===== src/rtl/nic_stream_pkg.sv =====
// Shared stream and rate-limit types for the NIC transmit path.
// Flit and settings layouts are common to the shaper and its token bucket.
package nic_stream_pkg;

    localparam int DATA_W = 64;
    localparam int KEEP_W = DATA_W / 8;
    localparam int RL_W   = 8;

    typedef struct packed {
        logic [DATA_W-1:0] data;
        logic [KEEP_W-1:0] keep;
        logic              last;
    } flit_t;

    typedef struct packed {
        logic [RL_W-1:0] inc;
        logic [RL_W-1:0] period;
        logic [RL_W-1:0] size;
    } rlimit_t;

endpackage


===== src/rtl/nic_rlimit_bucket.sv =====
// Token bucket: a free-running refill period counter plus a saturating token
// counter. Settings are used live every cycle.
module nic_rlimit_bucket
    import nic_stream_pkg::*;
(
    input  logic            clock,
    input  logic            reset,
    input  rlimit_t         settings,
    input  logic            grant,
    output logic [RL_W-1:0] tokens,
    output logic            tokens_nonzero
);

    logic [RL_W-1:0] cnt;
    logic            refill;
    logic [RL_W:0]   sum;
    logic [RL_W:0]   capped;

    // A period lowered below cnt is not caught early: cnt runs on and wraps.
    assign refill = (cnt == settings.period);

    // One extra bit so inc + tokens cannot overflow before the clamp.
    always_comb begin
        sum    = {1'b0, tokens} - {{RL_W{1'b0}}, grant}
                 + (refill ? {1'b0, settings.inc} : {(RL_W+1){1'b0}});
        capped = sum;
        if (sum > {1'b0, settings.size}) begin
            capped = {1'b0, settings.size};
        end
    end

    always_ff @(posedge clock) begin
        if (!reset) begin
            cnt    <= '0;
            tokens <= '0;
        end else begin
            cnt    <= refill ? '0 : cnt + 1'b1;
            tokens <= capped[RL_W-1:0];
        end
    end

    assign tokens_nonzero = (tokens != '0);

endmodule


===== src/rtl/nic_tx_rate_limiter.sv =====
// NIC transmit shaper: meters TX engine flits onto net_out through a token
// bucket, one token per flit, and counts delivered packets.
module nic_tx_rate_limiter #(
    parameter int DATA_W = nic_stream_pkg::DATA_W,
    parameter int KEEP_W = nic_stream_pkg::KEEP_W,
    parameter int RL_W   = nic_stream_pkg::RL_W
) (
    input  logic              clock,
    input  logic              reset,
    input  logic              in_valid,
    output logic              in_ready,
    input  logic [DATA_W-1:0] in_bits_data,
    input  logic [KEEP_W-1:0] in_bits_keep,
    input  logic              in_bits_last,
    output logic              net_out_valid,
    input  logic              net_out_ready,
    output logic [DATA_W-1:0] net_out_bits_data,
    output logic [KEEP_W-1:0] net_out_bits_keep,
    output logic              net_out_bits_last,
    input  logic [RL_W-1:0]   rlimit_inc,
    input  logic [RL_W-1:0]   rlimit_period,
    input  logic [RL_W-1:0]   rlimit_size,
    output logic [RL_W-1:0]   tokens,
    output logic [31:0]       pkt_count
);

    nic_stream_pkg::flit_t   out_q;
    nic_stream_pkg::flit_t   in_flit;
    nic_stream_pkg::rlimit_t settings;
    logic                    tokens_nonzero;
    logic                    grant;

    always_comb begin
        settings        = '0;
        settings.inc    = rlimit_inc;
        settings.period = rlimit_period;
        settings.size   = rlimit_size;
        in_flit         = '0;
        in_flit.data    = in_bits_data;
        in_flit.keep    = in_bits_keep;
        in_flit.last    = in_bits_last;
    end

    // Handshake: a flit moves on a cycle where valid and ready are both high;
    // ready never looks at valid. While reset is low in_ready stays high so
    // upstream drains into the discarded in-flight state.
    assign in_ready = !reset || (tokens_nonzero && (!net_out_valid || net_out_ready));
    assign grant    = in_valid && in_ready;

    nic_rlimit_bucket u_bucket (
        .clock          (clock),
        .reset          (reset),
        .settings       (settings),
        .grant          (grant),
        .tokens         (tokens),
        .tokens_nonzero (tokens_nonzero)
    );

    always_ff @(posedge clock) begin
        if (!reset) begin
            net_out_valid <= 1'b0;
            out_q         <= '0;
            pkt_count     <= '0;
        end else begin
            if (grant) begin
                out_q         <= in_flit;
                net_out_valid <= 1'b1;
            end else if (net_out_ready) begin
                net_out_valid <= 1'b0;
            end
            if (net_out_valid && net_out_ready && out_q.last) begin
                pkt_count <= pkt_count + 32'd1;
            end
        end
    end

    assign net_out_bits_data = out_q.data;
    assign net_out_bits_keep = out_q.keep;
    assign net_out_bits_last = out_q.last;

endmodule

===== config.mk =====
export PLATFORM = ihp-sg13g2
export DESIGN_NAME = nic_tx_rate_limiter
export DESIGN_NICKNAME = d
export VERILOG_FILES = /design/src/rtl/nic_stream_pkg.sv /design/src/rtl/nic_rlimit_bucket.sv /design/src/rtl/nic_tx_rate_limiter.sv
export SDC_FILE = /design/constraint.sdc
export NUM_CORES = 1
export LEC_CHECK = 0
export ABC_AREA = 1
export BUFFER_PORTS_ARGS = -buffer_cell sg13g2_buf_2
export CORE_MARGIN = 22
export CORE_UTILIZATION = 52
export CTS_CLUSTER_SIZE = 8
export DETAILED_ROUTE_END_ITERATION = 7
export GPL_ROUTABILITY_DRIVEN = 1
export PLACE_DENSITY = 0.82
export SYNTH_ARGS = -nofsm -noshare
export SYNTH_HDL_FRONTEND = slang
export SYNTH_SLANG_ARGS = --single-unit

===== constraint.sdc =====
create_clock -name clock -period 2.76 [get_ports clock]
set_input_delay 0.414 -clock clock [delete_from_list [all_inputs] [get_ports clock]]
set_output_delay 0.414 -clock clock [all_outputs]
set_load 0.01 [all_outputs]

=== Word-level counts from Yosys, hierarchy flattened ===
Index checks and enable logic that the tools add are counted.

* Add/sub/neg operators: 4
* Magnitude comparators: 1
* Eq/ne operators: 1
* Muxes and demuxes: 4
* Bitwise gates (word level): 1
* Reduce and logical (&&, ||, !) cells: 11

{| class="wikitable"
|+ Operator list
! kind !! number
|-
| $add A32 B1 Y32 const B || 1
|-
| $mux W8 || 2
|-
| $add A9 B8 Y9 || 1
|-
| $gt A9 B8 Y1 || 1
|-
| $sub A8 B1 Y9 || 1
|-
| $add A8 B1 Y8 const B || 1
|-
| $eq A8 B8 Y1 || 1
|-
| $reduce_bool A8 Y1 || 1
|-
| $logic_and A1 B1 Y1 || 4
|-
| $logic_not A1 Y1 || 2
|-
| $logic_or A1 B1 Y1 || 2
|-
| $mux W1 || 2
|-
| $reduce_bool A2 Y1 || 1
|-
| $reduce_or A2 Y1 || 1
|-
| $not A1 Y1 || 1
|}

* Register bits: 122
* Input bits: 101
* Output and inout bits: 115
* Word-level logic and storage cells: 29

=== Logic depth before layout (Yosys ltp) ===
Gate-level depths: netlist of the first run.

* Depth after elaboration: 9
* Gate-level depth with buffers: 31
* Mapped depth without buffers: 29

=== Cells and area by module ===
A second synthesis of the first run with hierarchy kept.

* Cells, all modules: 738
* Area total of the unflattened synthesis: 11,178.5 µm²

{| class="wikitable"
|+ By module, submodules not included
! module !! instances !! cells each !! area each (µm²) !! sequential area each (µm²)
|-
| nic_tx_rate_limiter || 1 || 510 || 8,453.3 || 5,192.8
|-
| nic_rlimit_bucket || 1 || 228 || 2,725.2 || 783.8
|}

=== Worst setup path after synthesis of the first run ===
No wires, ideal clock.

* Kind: input-to-reg
* Start: input port rlimit_period[5]
* End: register u_bucket.tokens[5]
* Library setup time: 0.121 ns
* Arrival: 2.148 ns
* Data required time: 2.639 ns
* Path slack: 0.491 ns
* Stages on the path: 26
* Buffers on the path: 1
* Cells stage by stage: xnor2_1 nand2_1 nor2_1 nand2_2 o21ai_1 nand2_2 xor2_1 nand2_2 nand2_2 nand2_2 nand2_2 nand2_2 nand2_2 nand2_2 nand2_2 nand2_2 nand2_2 nand2_2 nand2_1 nand2_1 nand2_2 nor2b_2 buf_8 nand2_2 nand2b_1 nor2b_1

* Longest elaborated chain between the ends: 5

{| class="wikitable"
|+ RTL lines
! what !! line !! RTL
|-
| from (decl) || nic_tx_rate_limiter.sv:21 || <nowiki>input logic [RL_W-1:0] rlimit_period,</nowiki>
|-
| $eq A8 B8 Y1 (*) || nic_rlimit_bucket.sv:20 || <nowiki>assign refill = (cnt == settings.period);</nowiki>
|-
| $mux W8 (*) || nic_rlimit_bucket.sv:25 || <nowiki>+ (refill ? {1'b0, settings.inc} : {(RL_W+1){1'b0}});</nowiki>
|-
| $add A9 B8 Y9 (*) || nic_rlimit_bucket.sv:25 ||
|-
| $gt A9 B8 Y1 || nic_rlimit_bucket.sv:27 || <nowiki>if (sum > {1'b0, settings.size}) begin</nowiki>
|-
| $mux W8 (*) || nic_rlimit_bucket.sv:27 ||
|-
| to (signal assigned) || nic_rlimit_bucket.sv:38 || <nowiki>tokens <= capped[RL_W-1:0];</nowiki>
|-
| to (decl) || nic_rlimit_bucket.sv:10 || <nowiki>output logic [RL_W-1:0] tokens,</nowiki>
|}

Mark *: on every way between the ends. The rest lies on a longest branch, timed or not.
A chain may end at the register's enable or synchronous reset.

==> results of run 1 <==
layout make-up:
type	instances	area [um2]	share of cell area
Sequential cell	122	5980	0.388
Timing Repair Buffer	258	2260	0.147
Clock buffer	49	1500	0.0976
Inverter	134	735	0.0477
Multi-Input combinational cell	439	4010	0.260
Tie cell	122	885	0.0575
Clock inverter	6	32.7	0.00212
metal layers:
metal / wire [um] / vias to the layer above / track usage / share of wire
Metal1: - / 3104 / - / -
Metal2: 14300 / 2465 / 0.251 / 0.56
Metal3: 10900 / 71 / 0.147 / 0.42
Metal4: 577 / 0 / 0.00112 / 0.022
Metal5: 0 / - / 0 / 0
cells in the mapped netlist, drive strengths merged:
cell	instances	area share
inv	134	0.067
dfrbpq	122	0.54
nand2	96	0.072
a21oi	82	0.068
o21ai	78	0.064
nor2	53	0.037
nor3	40	0.034
buf	31	0.022
nand3	25	0.021
nor2b	20	0.019
xnor2	12	0.016
nand4	10	0.0099
xor2	8	0.011
a21o	4	0.0046
and2	4	0.0033
nand2b	3	0.0025
nor4	3	0.0030
nand3b	1	0.0012
tiehi	1	0.00066
critical path: cells and delay by family, from the launching register on:
kind / cells / cell delay (ns)
simple gates: 22 / 1.85
flops: 1 / 0.21
buf+inv: 1 / 0.09
compound gates: 2 / 0.13
kinds of logic (layout without fill, tap and decap cells):
family          count (synthesis)  count (layout)  synth area share
xor+xnor                       20              20            0.0265
other cells                     1             122          0.000661
compound gates                164             164             0.137
flops                         122             122             0.545
simple gates                  255             255             0.202
buf+inv                       165             447            0.0890
flip-flops by register name, summed over array words and instances (netlist names):
signal / count
net_out_bits_data: 64
pkt_count: 32
u_bucket.cnt: 8
u_bucket.tokens: 8
net_out_valid: 1
net_out_bits_keep: 8
net_out_bits_last: 1
through the flow:
stage	hold WS (ns)	cell area [um2]
after floorplan	0.271	11900
after global placement	0.273	13900
after detailed placement	0.278	13900
after CTS	0.227	15400
after global routing	0.222	15400
final	0.240	15400
power by group:
group	switching [mW]	internal, mW
combinational	0.694	0.475
clock	0.662	1.72
sequential	0.0737	2.63
final timing paths:
check | startpoint | to | depth (start not counted)
worst max register to register | net_out_bits_last$_SDFFE_PN0P_ | pkt_count[25]$_SDFFE_PN0P_ | 25
worst max-delay path | net_out_bits_last$_SDFFE_PN0P_ | pkt_count[25]$_SDFFE_PN0P_ | 25
worst min-delay path | rlimit_size[7] | u_bucket.tokens[7]$_SDFF_PN0_ | 3
worst min register to register | net_out_bits_data[50]$_SDFFE_PN0P_ | net_out_bits_data[50]$_SDFFE_PN0P_ | 2
==> results.sh, run 1 <==
export IMPL_timing_final_crit_share=0.868
export IMPL_p_leak_nw=448
export IMPL_worst_ep_arrival_time_ns=2.63
export IMPL_dieHeight_um=189
export IMPL_h_tree_depth=5
export IMPL_max_freq_mhz=417
export IMPL_area_delta_synth_final_pct=40.4
export IMPL_cpPeakStageDelay_ns=0.21
export IMPL_ys_warnings_count=1
export IMPL_cts_buffers=49
export IMPL_yosysUniqueCellTypes=26
export IMPL_routedWlPerCell_um=22.8
export IMPL_critical_path_class="flop to flop"
export IMPL_taps=0
export IMPL_fillers=945
export IMPL_clk_path_buf_depth=3
export IMPL_diodes=0
export IMPL_cts_resized=0
export IMPL_final_util=0.740
export IMPL_grt_pass1_wl_um=39100
export IMPL_setup_viol=0
export IMPL_crit_top_cell="nand2_2"
export IMPL_syn_cell_area_mm2=0.0110
export IMPL_final_common_cell="buf_2"
export IMPL_clk_latency_ns=0.36
export IMPL_final_layout_size_suffix_gt1_frac=0.272
export IMPL_routed_wl_um=25800
export IMPL_rsz0062_at_grt="false"
export IMPL_die_x_um=189
export IMPL_final_hold_viol_count=0
export IMPL_clkSinkCount=122
export IMPL_relSlewSlack=0.895
export IMPL_pre_cts_ws_ns=0.123
export IMPL_cpMaxStageDelayCell="dfrbpq_1"
export IMPL_grt_pass1_vias=5761
export IMPL_synth_cells=727
export IMPL_setup_ws_ns=0.364
export IMPL_cts_tree="built"
export IMPL_place_hpwl_um=20800
export IMPL_antenna_found_initial=0
export IMPL_core_mm2=0.0208
export IMPL_status="finished with violations"
export IMPL_design_die_area_mm2=0.0358
export IMPL_synth_seq_cells=122
export IMPL_violations="max-fanout violations"
export IMPL_min_period_ns=2.40
export IMPL_cp_data_required_time_ns=2.99
export IMPL_power_density_mw_per_mm2=406
export IMPL_drc_errors=0
export IMPL_start_util=0.527
export IMPL_grt_max_degree=17
export IMPL_hold_class="input pin to flop"
export IMPL_vdd_drop_max_mv=7.56
export IMPL_cts_setup_buffers=0
export IMPL_firstDrtPassIters=4
export IMPL_vias=5640
export IMPL_tightest_slew_ns=0.264
export IMPL_grtUsageTotal=0.0967
export IMPL_finalSetupTns_ns=0
export IMPL_floorplan_rows=38
export IMPL_p_total_mw=6.25
export IMPL_report_final_slew_viol_count=0
export IMPL_seq_area_frac_synth=0.545
export IMPL_worstPathMaxFanout=3
export IMPL_cp_start_kind="flop"
export IMPL_ctsHoldBuffers=0
export IMPL_drv_fanout=1
export IMPL_ff2ff_setup_slack_ns=0.36
export IMPL_fin_cells=1130
export IMPL_path_clk_slew_ns=0.02
export IMPL_nets=1227
export IMPL_cts_root_buffer="buf_8"
export IMPL_ant_nets=0
export IMPL_via_per_inst=4.99
export IMPL_dp_cells=1075
export IMPL_final_cell_mix="buf_2 (215), inv_1 (137), dfrbpq_1 (122), tiehi (122), a21oi_1 (81)"
export IMPL_avgSynthCellArea_um2=15.1
export IMPL_grt_overflow=0
export IMPL_drtIter0Drc=322
export IMPL_routabilityCongestion=0.581
export IMPL_critPathCaptureType="flop"
export IMPL_drv_cap=0
export IMPL_io_pins=216
export IMPL_io_buffers=215
export IMPL_skew_ns=0.00958
No activity file was read; power rests on OpenSTA's default activity.
==> run 2: changes to the inputs <==
--- a/config.mk
+++ b/config.mk
@@ -7,12 +7,14 @@
 export LEC_CHECK = 0
 export ABC_AREA = 1
 export BUFFER_PORTS_ARGS = -buffer_cell sg13g2_buf_2
+export CELL_PAD_IN_SITES_DETAIL_PLACEMENT = 1
+export CELL_PAD_IN_SITES_GLOBAL_PLACEMENT = 1
 export CORE_MARGIN = 22
-export CORE_UTILIZATION = 52
+export CORE_UTILIZATION = 40
 export CTS_CLUSTER_SIZE = 8
 export DETAILED_ROUTE_END_ITERATION = 7
 export GPL_ROUTABILITY_DRIVEN = 1
-export PLACE_DENSITY = 0.82
+export PLACE_DENSITY_LB_ADDON = 0.1
 export SYNTH_ARGS = -nofsm -noshare
 export SYNTH_HDL_FRONTEND = slang
 export SYNTH_SLANG_ARGS = --single-unit
==> results.sh, run 2 (synthesis results as in run 1) <==
export IMPL_status="finished with violations"
export IMPL_violations="max-fanout violations"
export IMPL_path_clk_slew_ns=0.02
export IMPL_antenna_found_initial=0
export IMPL_timing_final_crit_share=0.883
export IMPL_cts_root_buffer="buf_8"
export IMPL_clk_latency_ns=0.37
export IMPL_setup_viol=0
export IMPL_drc_errors=0
export IMPL_fin_area_mm2=0.0154
export IMPL_grtUsagemetal3=0.136
export IMPL_final_common_cell="buf_2"
export IMPL_place_area_mm2=0.0139
export IMPL_grt_max_degree=17
export IMPL_drv_cap=0
export IMPL_place_hpwl_um=23100
export IMPL_floorplan_rows=43
export IMPL_final_util=0.575
export IMPL_grt_overflow=0
export IMPL_cts_tree="built"
export IMPL_critPathCaptureType="flop"
export IMPL_nets=1231
export IMPL_min_period_ns=2.44
export IMPL_report_final_slew_viol_count=0
export IMPL_dieHeight_um=210
export IMPL_grt_pass1_vias=6061
export IMPL_worst_ep_arrival_time_ns=2.67
export IMPL_drtIter0Drc=176
export IMPL_design_die_area_mm2=0.0439
export IMPL_die_x_um=210
export IMPL_p_switching_mw=1.48
export IMPL_skew_ns=0.00824
export IMPL_grtUsagemetal4=0.00120
export IMPL_power_density_mw_per_mm2=408
export IMPL_final_cell_mix="buf_2 (215), inv_1 (137), dfrbpq_1 (122), tiehi (122), a21oi_1 (81)"
export IMPL_final_seq_area_mm2=0.00598
export IMPL_routedWlPerCell_um=24.9
export IMPL_drv_fanout=1
export IMPL_fin_cells=1134
export IMPL_multiInputGateArea_mm2=0.00402
export IMPL_setup_ws_ns=0.324
export IMPL_dp_cells=1076
export IMPL_clockPowerShare=0.381
export IMPL_vias=5631
export IMPL_p_leak_nw=690
export IMPL_cp_data_required_time_ns=3.00
export IMPL_ant_nets=0
export IMPL_cp_start_kind="flop"
export IMPL_rsz0062_at_grt="false"
export IMPL_start_util=0.409
export IMPL_grt_pass1_wl_um=42800
export IMPL_combinationalPowerShare=0.190
export IMPL_grtUsagemetal2=0.216
export IMPL_final_hold_viol_count=0
export IMPL_routed_wl_um=28200
export IMPL_p_int_mw=4.82
export IMPL_firstDrtPassIters=4
export IMPL_core_mm2=0.0268
export IMPL_io_buffers=215
export IMPL_diodes=0
export IMPL_h_tree_depth=5
export IMPL_pre_cts_ws_ns=0.0160
export IMPL_hold_class="input pin to flop"
export IMPL_fillers=1906
export IMPL_tightest_slew_ns=0.281
export IMPL_relSlewSlack=0.888
export IMPL_via_per_inst=4.97
export IMPL_grtUsageTotal=0.0860
export IMPL_cts_buffers=49
export IMPL_critical_path_class="flop to flop"
export IMPL_clkSinkCount=122
export IMPL_io_pins=216
export IMPL_seq_power_share=0.429
export IMPL_worstPathMaxFanout=8
export IMPL_p_sw_frac=0.234
export IMPL_area_delta_synth_final_pct=40.7
export IMPL_taps=0
export IMPL_busiest_layer="Metal2"
export IMPL_largest_register_ffs=64
export IMPL_max_freq_mhz=410
export IMPL_routabilityCongestion=0.588
export IMPL_vdd_drop_max_mv=4.49
export IMPL_final_layout_size_suffix_gt1_frac=0.272
export IMPL_clk_path_buf_depth=3
export IMPL_finalSetupTns_ns=0
run 2: cell types whose count changed in the layout (fill, tap and decap cells not counted):
cell and delta:
buf_1 +4, nor2_1 -1, nor2_2 +1
run 2: final timing paths:
kind | startpoint | end | slack (ns) | cells after the start
worst max-delay path | u_bucket.cnt[6]$_SDFF_PP0_ | u_bucket.tokens[5]$_SDFF_PN0_ | 0.32 | 25
worst min-delay path | in_bits_data[7] | net_out_bits_data[7]$_SDFFE_PN0P_ | 0.25 | 3
worst max register to register | u_bucket.cnt[6]$_SDFF_PP0_ | u_bucket.tokens[5]$_SDFF_PN0_ | 0.32 | 25
worst min register to register | net_out_bits_data[41]$_SDFFE_PN0P_ | net_out_bits_data[41]$_SDFFE_PN0P_ | 0.28 | 2
run 2: timing repair:
| item | 4_1_cts | 5_1_grt |
|---|---|---|
| gates resized for setup | 0 | 1 |
| hold buffers | 0 | 0 |
| endpoints found under the setup margin | 0 | 7 |
| setup buffers | 0 | 3 |
run 2: cell type report:
type                    instances  area share
clock buffers                  49      0.0974
clock inverters                 6     0.00211
inverters                     134      0.0476
multi-input cells             439       0.260
flip-flops and latches        122       0.387
tie cells                     122      0.0573
repair buffers                262       0.148
run 2: through the flow:
| stage | hold WS, ns | total power, mW |
|---|---|---|
| 2_1_floorplan | 0.271 | 3.55 |
| 3_3_place_gp | 0.274 | 3.89 |
| 3_5_place_dp | 0.278 | 3.93 |
| 4_1_cts | 0.224 | 6.35 |
| 5_1_grt | 0.220 | 6.61 |
| 6_report | 0.254 | 6.30 |
run 2: worst max-delay path, stage by stage, from the launching register on:
cell and delay (ns):
dfrbpq_1 0.22, xnor2_1 0.11, nand2_1 0.12, nor2_2 0.11, nand2_2 0.13, o21ai_1 0.21
nand2_2 0.09, xor2_1 0.12, nand2_2 0.06, nand2_2 0.06, nand2_2 0.04, nand2_2 0.05
nand2_2 0.04, nand2_2 0.06, nand2_2 0.04, nand2_2 0.07, nand2_2 0.05, nand2_2 0.05
nand2_2 0.05, nand2_1 0.06, nand2_1 0.05, nand2_2 0.05, nor2b_2 0.14, nand2_2 0.16
nand2b_1 0.06, nor2b_1 0.09
run 2: routing by layer:
layer	wire length, um	vias up
Metal5	0	-
Metal4	343	0
Metal3	12500	37
Metal2	15400	2481
Metal1	-	3113
run 2: power groups by stage:
stage | Clock, mW | Combinational [mW] | Sequential (mW)
after global routing | 2.53 | 1.36 | 2.72
final | 2.40 | 1.20 | 2.71
after floorplan | 0 | 0.815 | 2.74
after detailed placement | 0 | 1.20 | 2.73
after CTS | 2.44 | 1.21 | 2.71
after global placement | 0 | 1.17 | 2.72
==> run 3: changes to the inputs <==
--- a/config.mk
+++ b/config.mk
@@ -14,6 +14,7 @@
 export CTS_CLUSTER_SIZE = 8
 export DETAILED_ROUTE_END_ITERATION = 7
 export GPL_ROUTABILITY_DRIVEN = 1
+export GPL_TIMING_DRIVEN = 0
 export PLACE_DENSITY_LB_ADDON = 0.1
 export SYNTH_ARGS = -nofsm -noshare
 export SYNTH_HDL_FRONTEND = slang
==> results.sh, run 3 (synthesis results as in run 1) <==
export IMPL_status="finished with violations"
export IMPL_violations="max-fanout violations"
export IMPL_tightest_slew_ns=0.247
export IMPL_r2r_end="u_bucket.tokens[5]$_SDFF_PN0_"
export IMPL_cts_buffers=49
export IMPL_grt_pass1_wl_um=43700
export IMPL_p_leak_nw=686
export IMPL_antenna_found_initial=0
export IMPL_r2r_start="u_bucket.cnt[4]$_SDFF_PP0_"
export IMPL_crit_path_cell_trace="xnor2_1 > nand2_1 > nor2_1 > nand2_2 > inv_2 > buf_2 > nand3_1 > nand2_2 > xor2_1 > nand2_2 > nand2_2 > nand2_2 > nand2_2 > nand2_2 > nand2_2 > nand2_2 > nand2_2 > xor2_1 > nand2_1 > a21oi_2 > nand2_2 > nand2_2 > nand2b_1 > nor2b_1"
export IMPL_drtIter0Drc=171
export IMPL_cts_tree="built"
export IMPL_grtUsagemetal4=0
export IMPL_whs_endpoint="u_bucket.tokens[7]$_SDFF_PN0_"
export IMPL_final_common_cell="buf_2"
export IMPL_io_pins=216
export IMPL_cp_top_family="simple AND/OR/NAND/NOR gates"
export IMPL_die_x_um=210
export IMPL_via_per_inst=4.94
export IMPL_vdd_drop_max_mv=8.57
export IMPL_min_from="rlimit_size[7]"
export IMPL_final_hold_viol_count=0
export IMPL_grtUsagemetal2=0.217
export IMPL_final_layout_size_suffix_gt1_frac=0.268
export IMPL_rr_worst_depth=24
export IMPL_floorplan_rows=43
export IMPL_grtUsageTotal=0.0882
export IMPL_hold_class="input pin to flop"
export IMPL_cp_data_required_time_ns=3.01
export IMPL_worst_ep_arrival_time_ns=2.77
export IMPL_grt_overflow=0
export IMPL_drv_cap=0
export IMPL_skew_ns=0.00943
export IMPL_routedWlPerCell_um=25.2
export IMPL_start_util=0.409
export IMPL_drv_fanout=1
export IMPL_setup_ws_ns=0.241
export IMPL_taps=0
export IMPL_cp_start_kind="flop"
export IMPL_core_mm2=0.0268
export IMPL_clkSinkCount=122
export IMPL_routabilityCongestion=0.591
export IMPL_critical_path_class="flop to flop"
export IMPL_dp_cells=1091
export IMPL_min_path_cells=3
export IMPL_design_die_area_mm2=0.0439
export IMPL_power_density_mw_per_mm2=408
export IMPL_path_buf_inv=2
export IMPL_grtUsagemetal3=0.144
export IMPL_vias=5696
export IMPL_min_period_ns=2.52
export IMPL_final_util=0.581
export IMPL_ff2ff_setup_slack_ns=0.24
export IMPL_path_clk_slew_ns=0.02
export IMPL_pre_cts_ws_ns=-0.0900
export IMPL_finalSetupTns_ns=0
export IMPL_worstPathMaxFanout=8
export IMPL_critPathCaptureType="flop"
export IMPL_ctsHoldBuffers=0
export IMPL_final_cell_mix="buf_2 (215), inv_1 (137), dfrbpq_1 (122), tiehi (122), a21oi_1 (81)"
export IMPL_busiest_layer="Metal2"
export IMPL_routed_wl_um=29100
export IMPL_h_tree_depth=5
export IMPL_timing_final_crit_share=0.913
export IMPL_clk_path_buf_depth=3
export IMPL_relSlewSlack=0.901
export IMPL_grt_pass1_vias=6209
export IMPL_largest_register_ffs=64
export IMPL_ant_nets=0
export IMPL_cpMaxStageDelayCell="dfrbpq_1"
export IMPL_report_final_slew_viol_count=0
export IMPL_diodes=0
export IMPL_fillers=1887
export IMPL_crit_top_cell="nand2_2"
export IMPL_io_buffers=214
export IMPL_dieHeight_um=210
export IMPL_drc_errors=0
export IMPL_max_freq_mhz=397
export IMPL_place_hpwl_um=23300
export IMPL_nets=1250
export IMPL_firstDrtPassIters=4
export IMPL_clk_latency_ns=0.37
export IMPL_cts_root_buffer="buf_8"
export IMPL_area_delta_synth_final_pct=42.1
export IMPL_cpPeakStageDelay_ns=0.20
export IMPL_setup_viol=0
export IMPL_fin_cells=1153
export IMPL_grt_max_degree=17
==> run 3: changes by cell type in the layout (fill, tap and decap cells not counted), sizes merged <==
cell / delta
buf: +19
==> run 3: what timing repair did <==
| action | in CTS | in global routing |
|---|---|---|
| gates resized for setup | 0 | 2 |
| endpoints found under the setup margin | 0 | 7 |
| setup buffers | 0 | 7 |
==> run 3: metrics by stage <==
step,power [mW],hold WS (ns),cell area (um2)
3_3_place_gp,3.94,0.274,13800
6_report,6.37,0.243,15600
5_1_grt,6.65,0.217,15600
3_5_place_dp,3.99,0.277,14000
4_1_cts,6.40,0.222,15500
2_1_floorplan,3.55,0.271,11900
==> run 3: worst reg2reg max path, stage by stage (launching register included) <==
cell	delay, ns
dfrbpq_1	0.20
xnor2_1	0.10
nand2_1	0.06
nor2_1	0.15
nand2_2	0.15
inv_2	0.06
buf_2	0.12
nand3_1	0.10
nand2_2	0.07
xor2_1	0.15
nand2_2	0.11
nand2_2	0.06
nand2_2	0.06
nand2_2	0.04
nand2_2	0.07
nand2_2	0.06
nand2_2	0.05
nand2_2	0.05
xor2_1	0.15
nand2_1	0.09
a21oi_2	0.09
nand2_2	0.13
nand2_2	0.13
nand2b_1	0.08
nor2b_1	0.07
==> run 3: worst max-delay path by stage <==
stage / end / depth (start not counted) / slack, ns / start
final: u_bucket.tokens[5]$_SDFF_PN0_ / 24 / 0.24 / u_bucket.cnt[4]$_SDFF_PP0_
after global routing: u_bucket.tokens[3]$_SDFF_PN0_ / 26 / -0.02 / u_bucket.cnt[4]$_SDFF_PP0_
after CTS: u_bucket.tokens[6]$_SDFF_PN0_ / 24 / 0.14 / u_bucket.cnt[6]$_SDFF_PP0_
after detailed placement: u_bucket.tokens[1]$_SDFF_PN0_ / 25 / -0.09 / rlimit_period[7]
after global placement: u_bucket.tokens[3]$_SDFF_PN0_ / 24 / 0.06 / rlimit_period[7]
after floorplan: u_bucket.tokens[5]$_SDFF_PN0_ / 26 / 0.49 / rlimit_period[5]
==> run 3: metal layers <==
metal / vias to the layer above / wire [um] / part of all wire
Metal1: 3149 / - / -
Metal2: 2523 / 16000 / 0.55
Metal3: 24 / 13000 / 0.45
Metal4: 0 / 93 / 0.0032
Metal5: - / 0 / 0
==> run 3: area by class of cell <==
class	instances	area [um2]	share of cell area
flip-flops and latches	122	5980	0.383
multi-input cells	439	4020	0.258
repair buffers	250	2200	0.141
clock buffers	49	1500	0.0964
tie cells	122	885	0.0568
inverters	134	735	0.0471
plain buffers	31	241	0.0155
clock inverters	6	32.7	0.00209
==> run 3: report_power, final <==
part           internal [mW]  switching [mW]
Sequential              2.63          0.0715
Combinational          0.514           0.757
Clock                   1.72           0.675
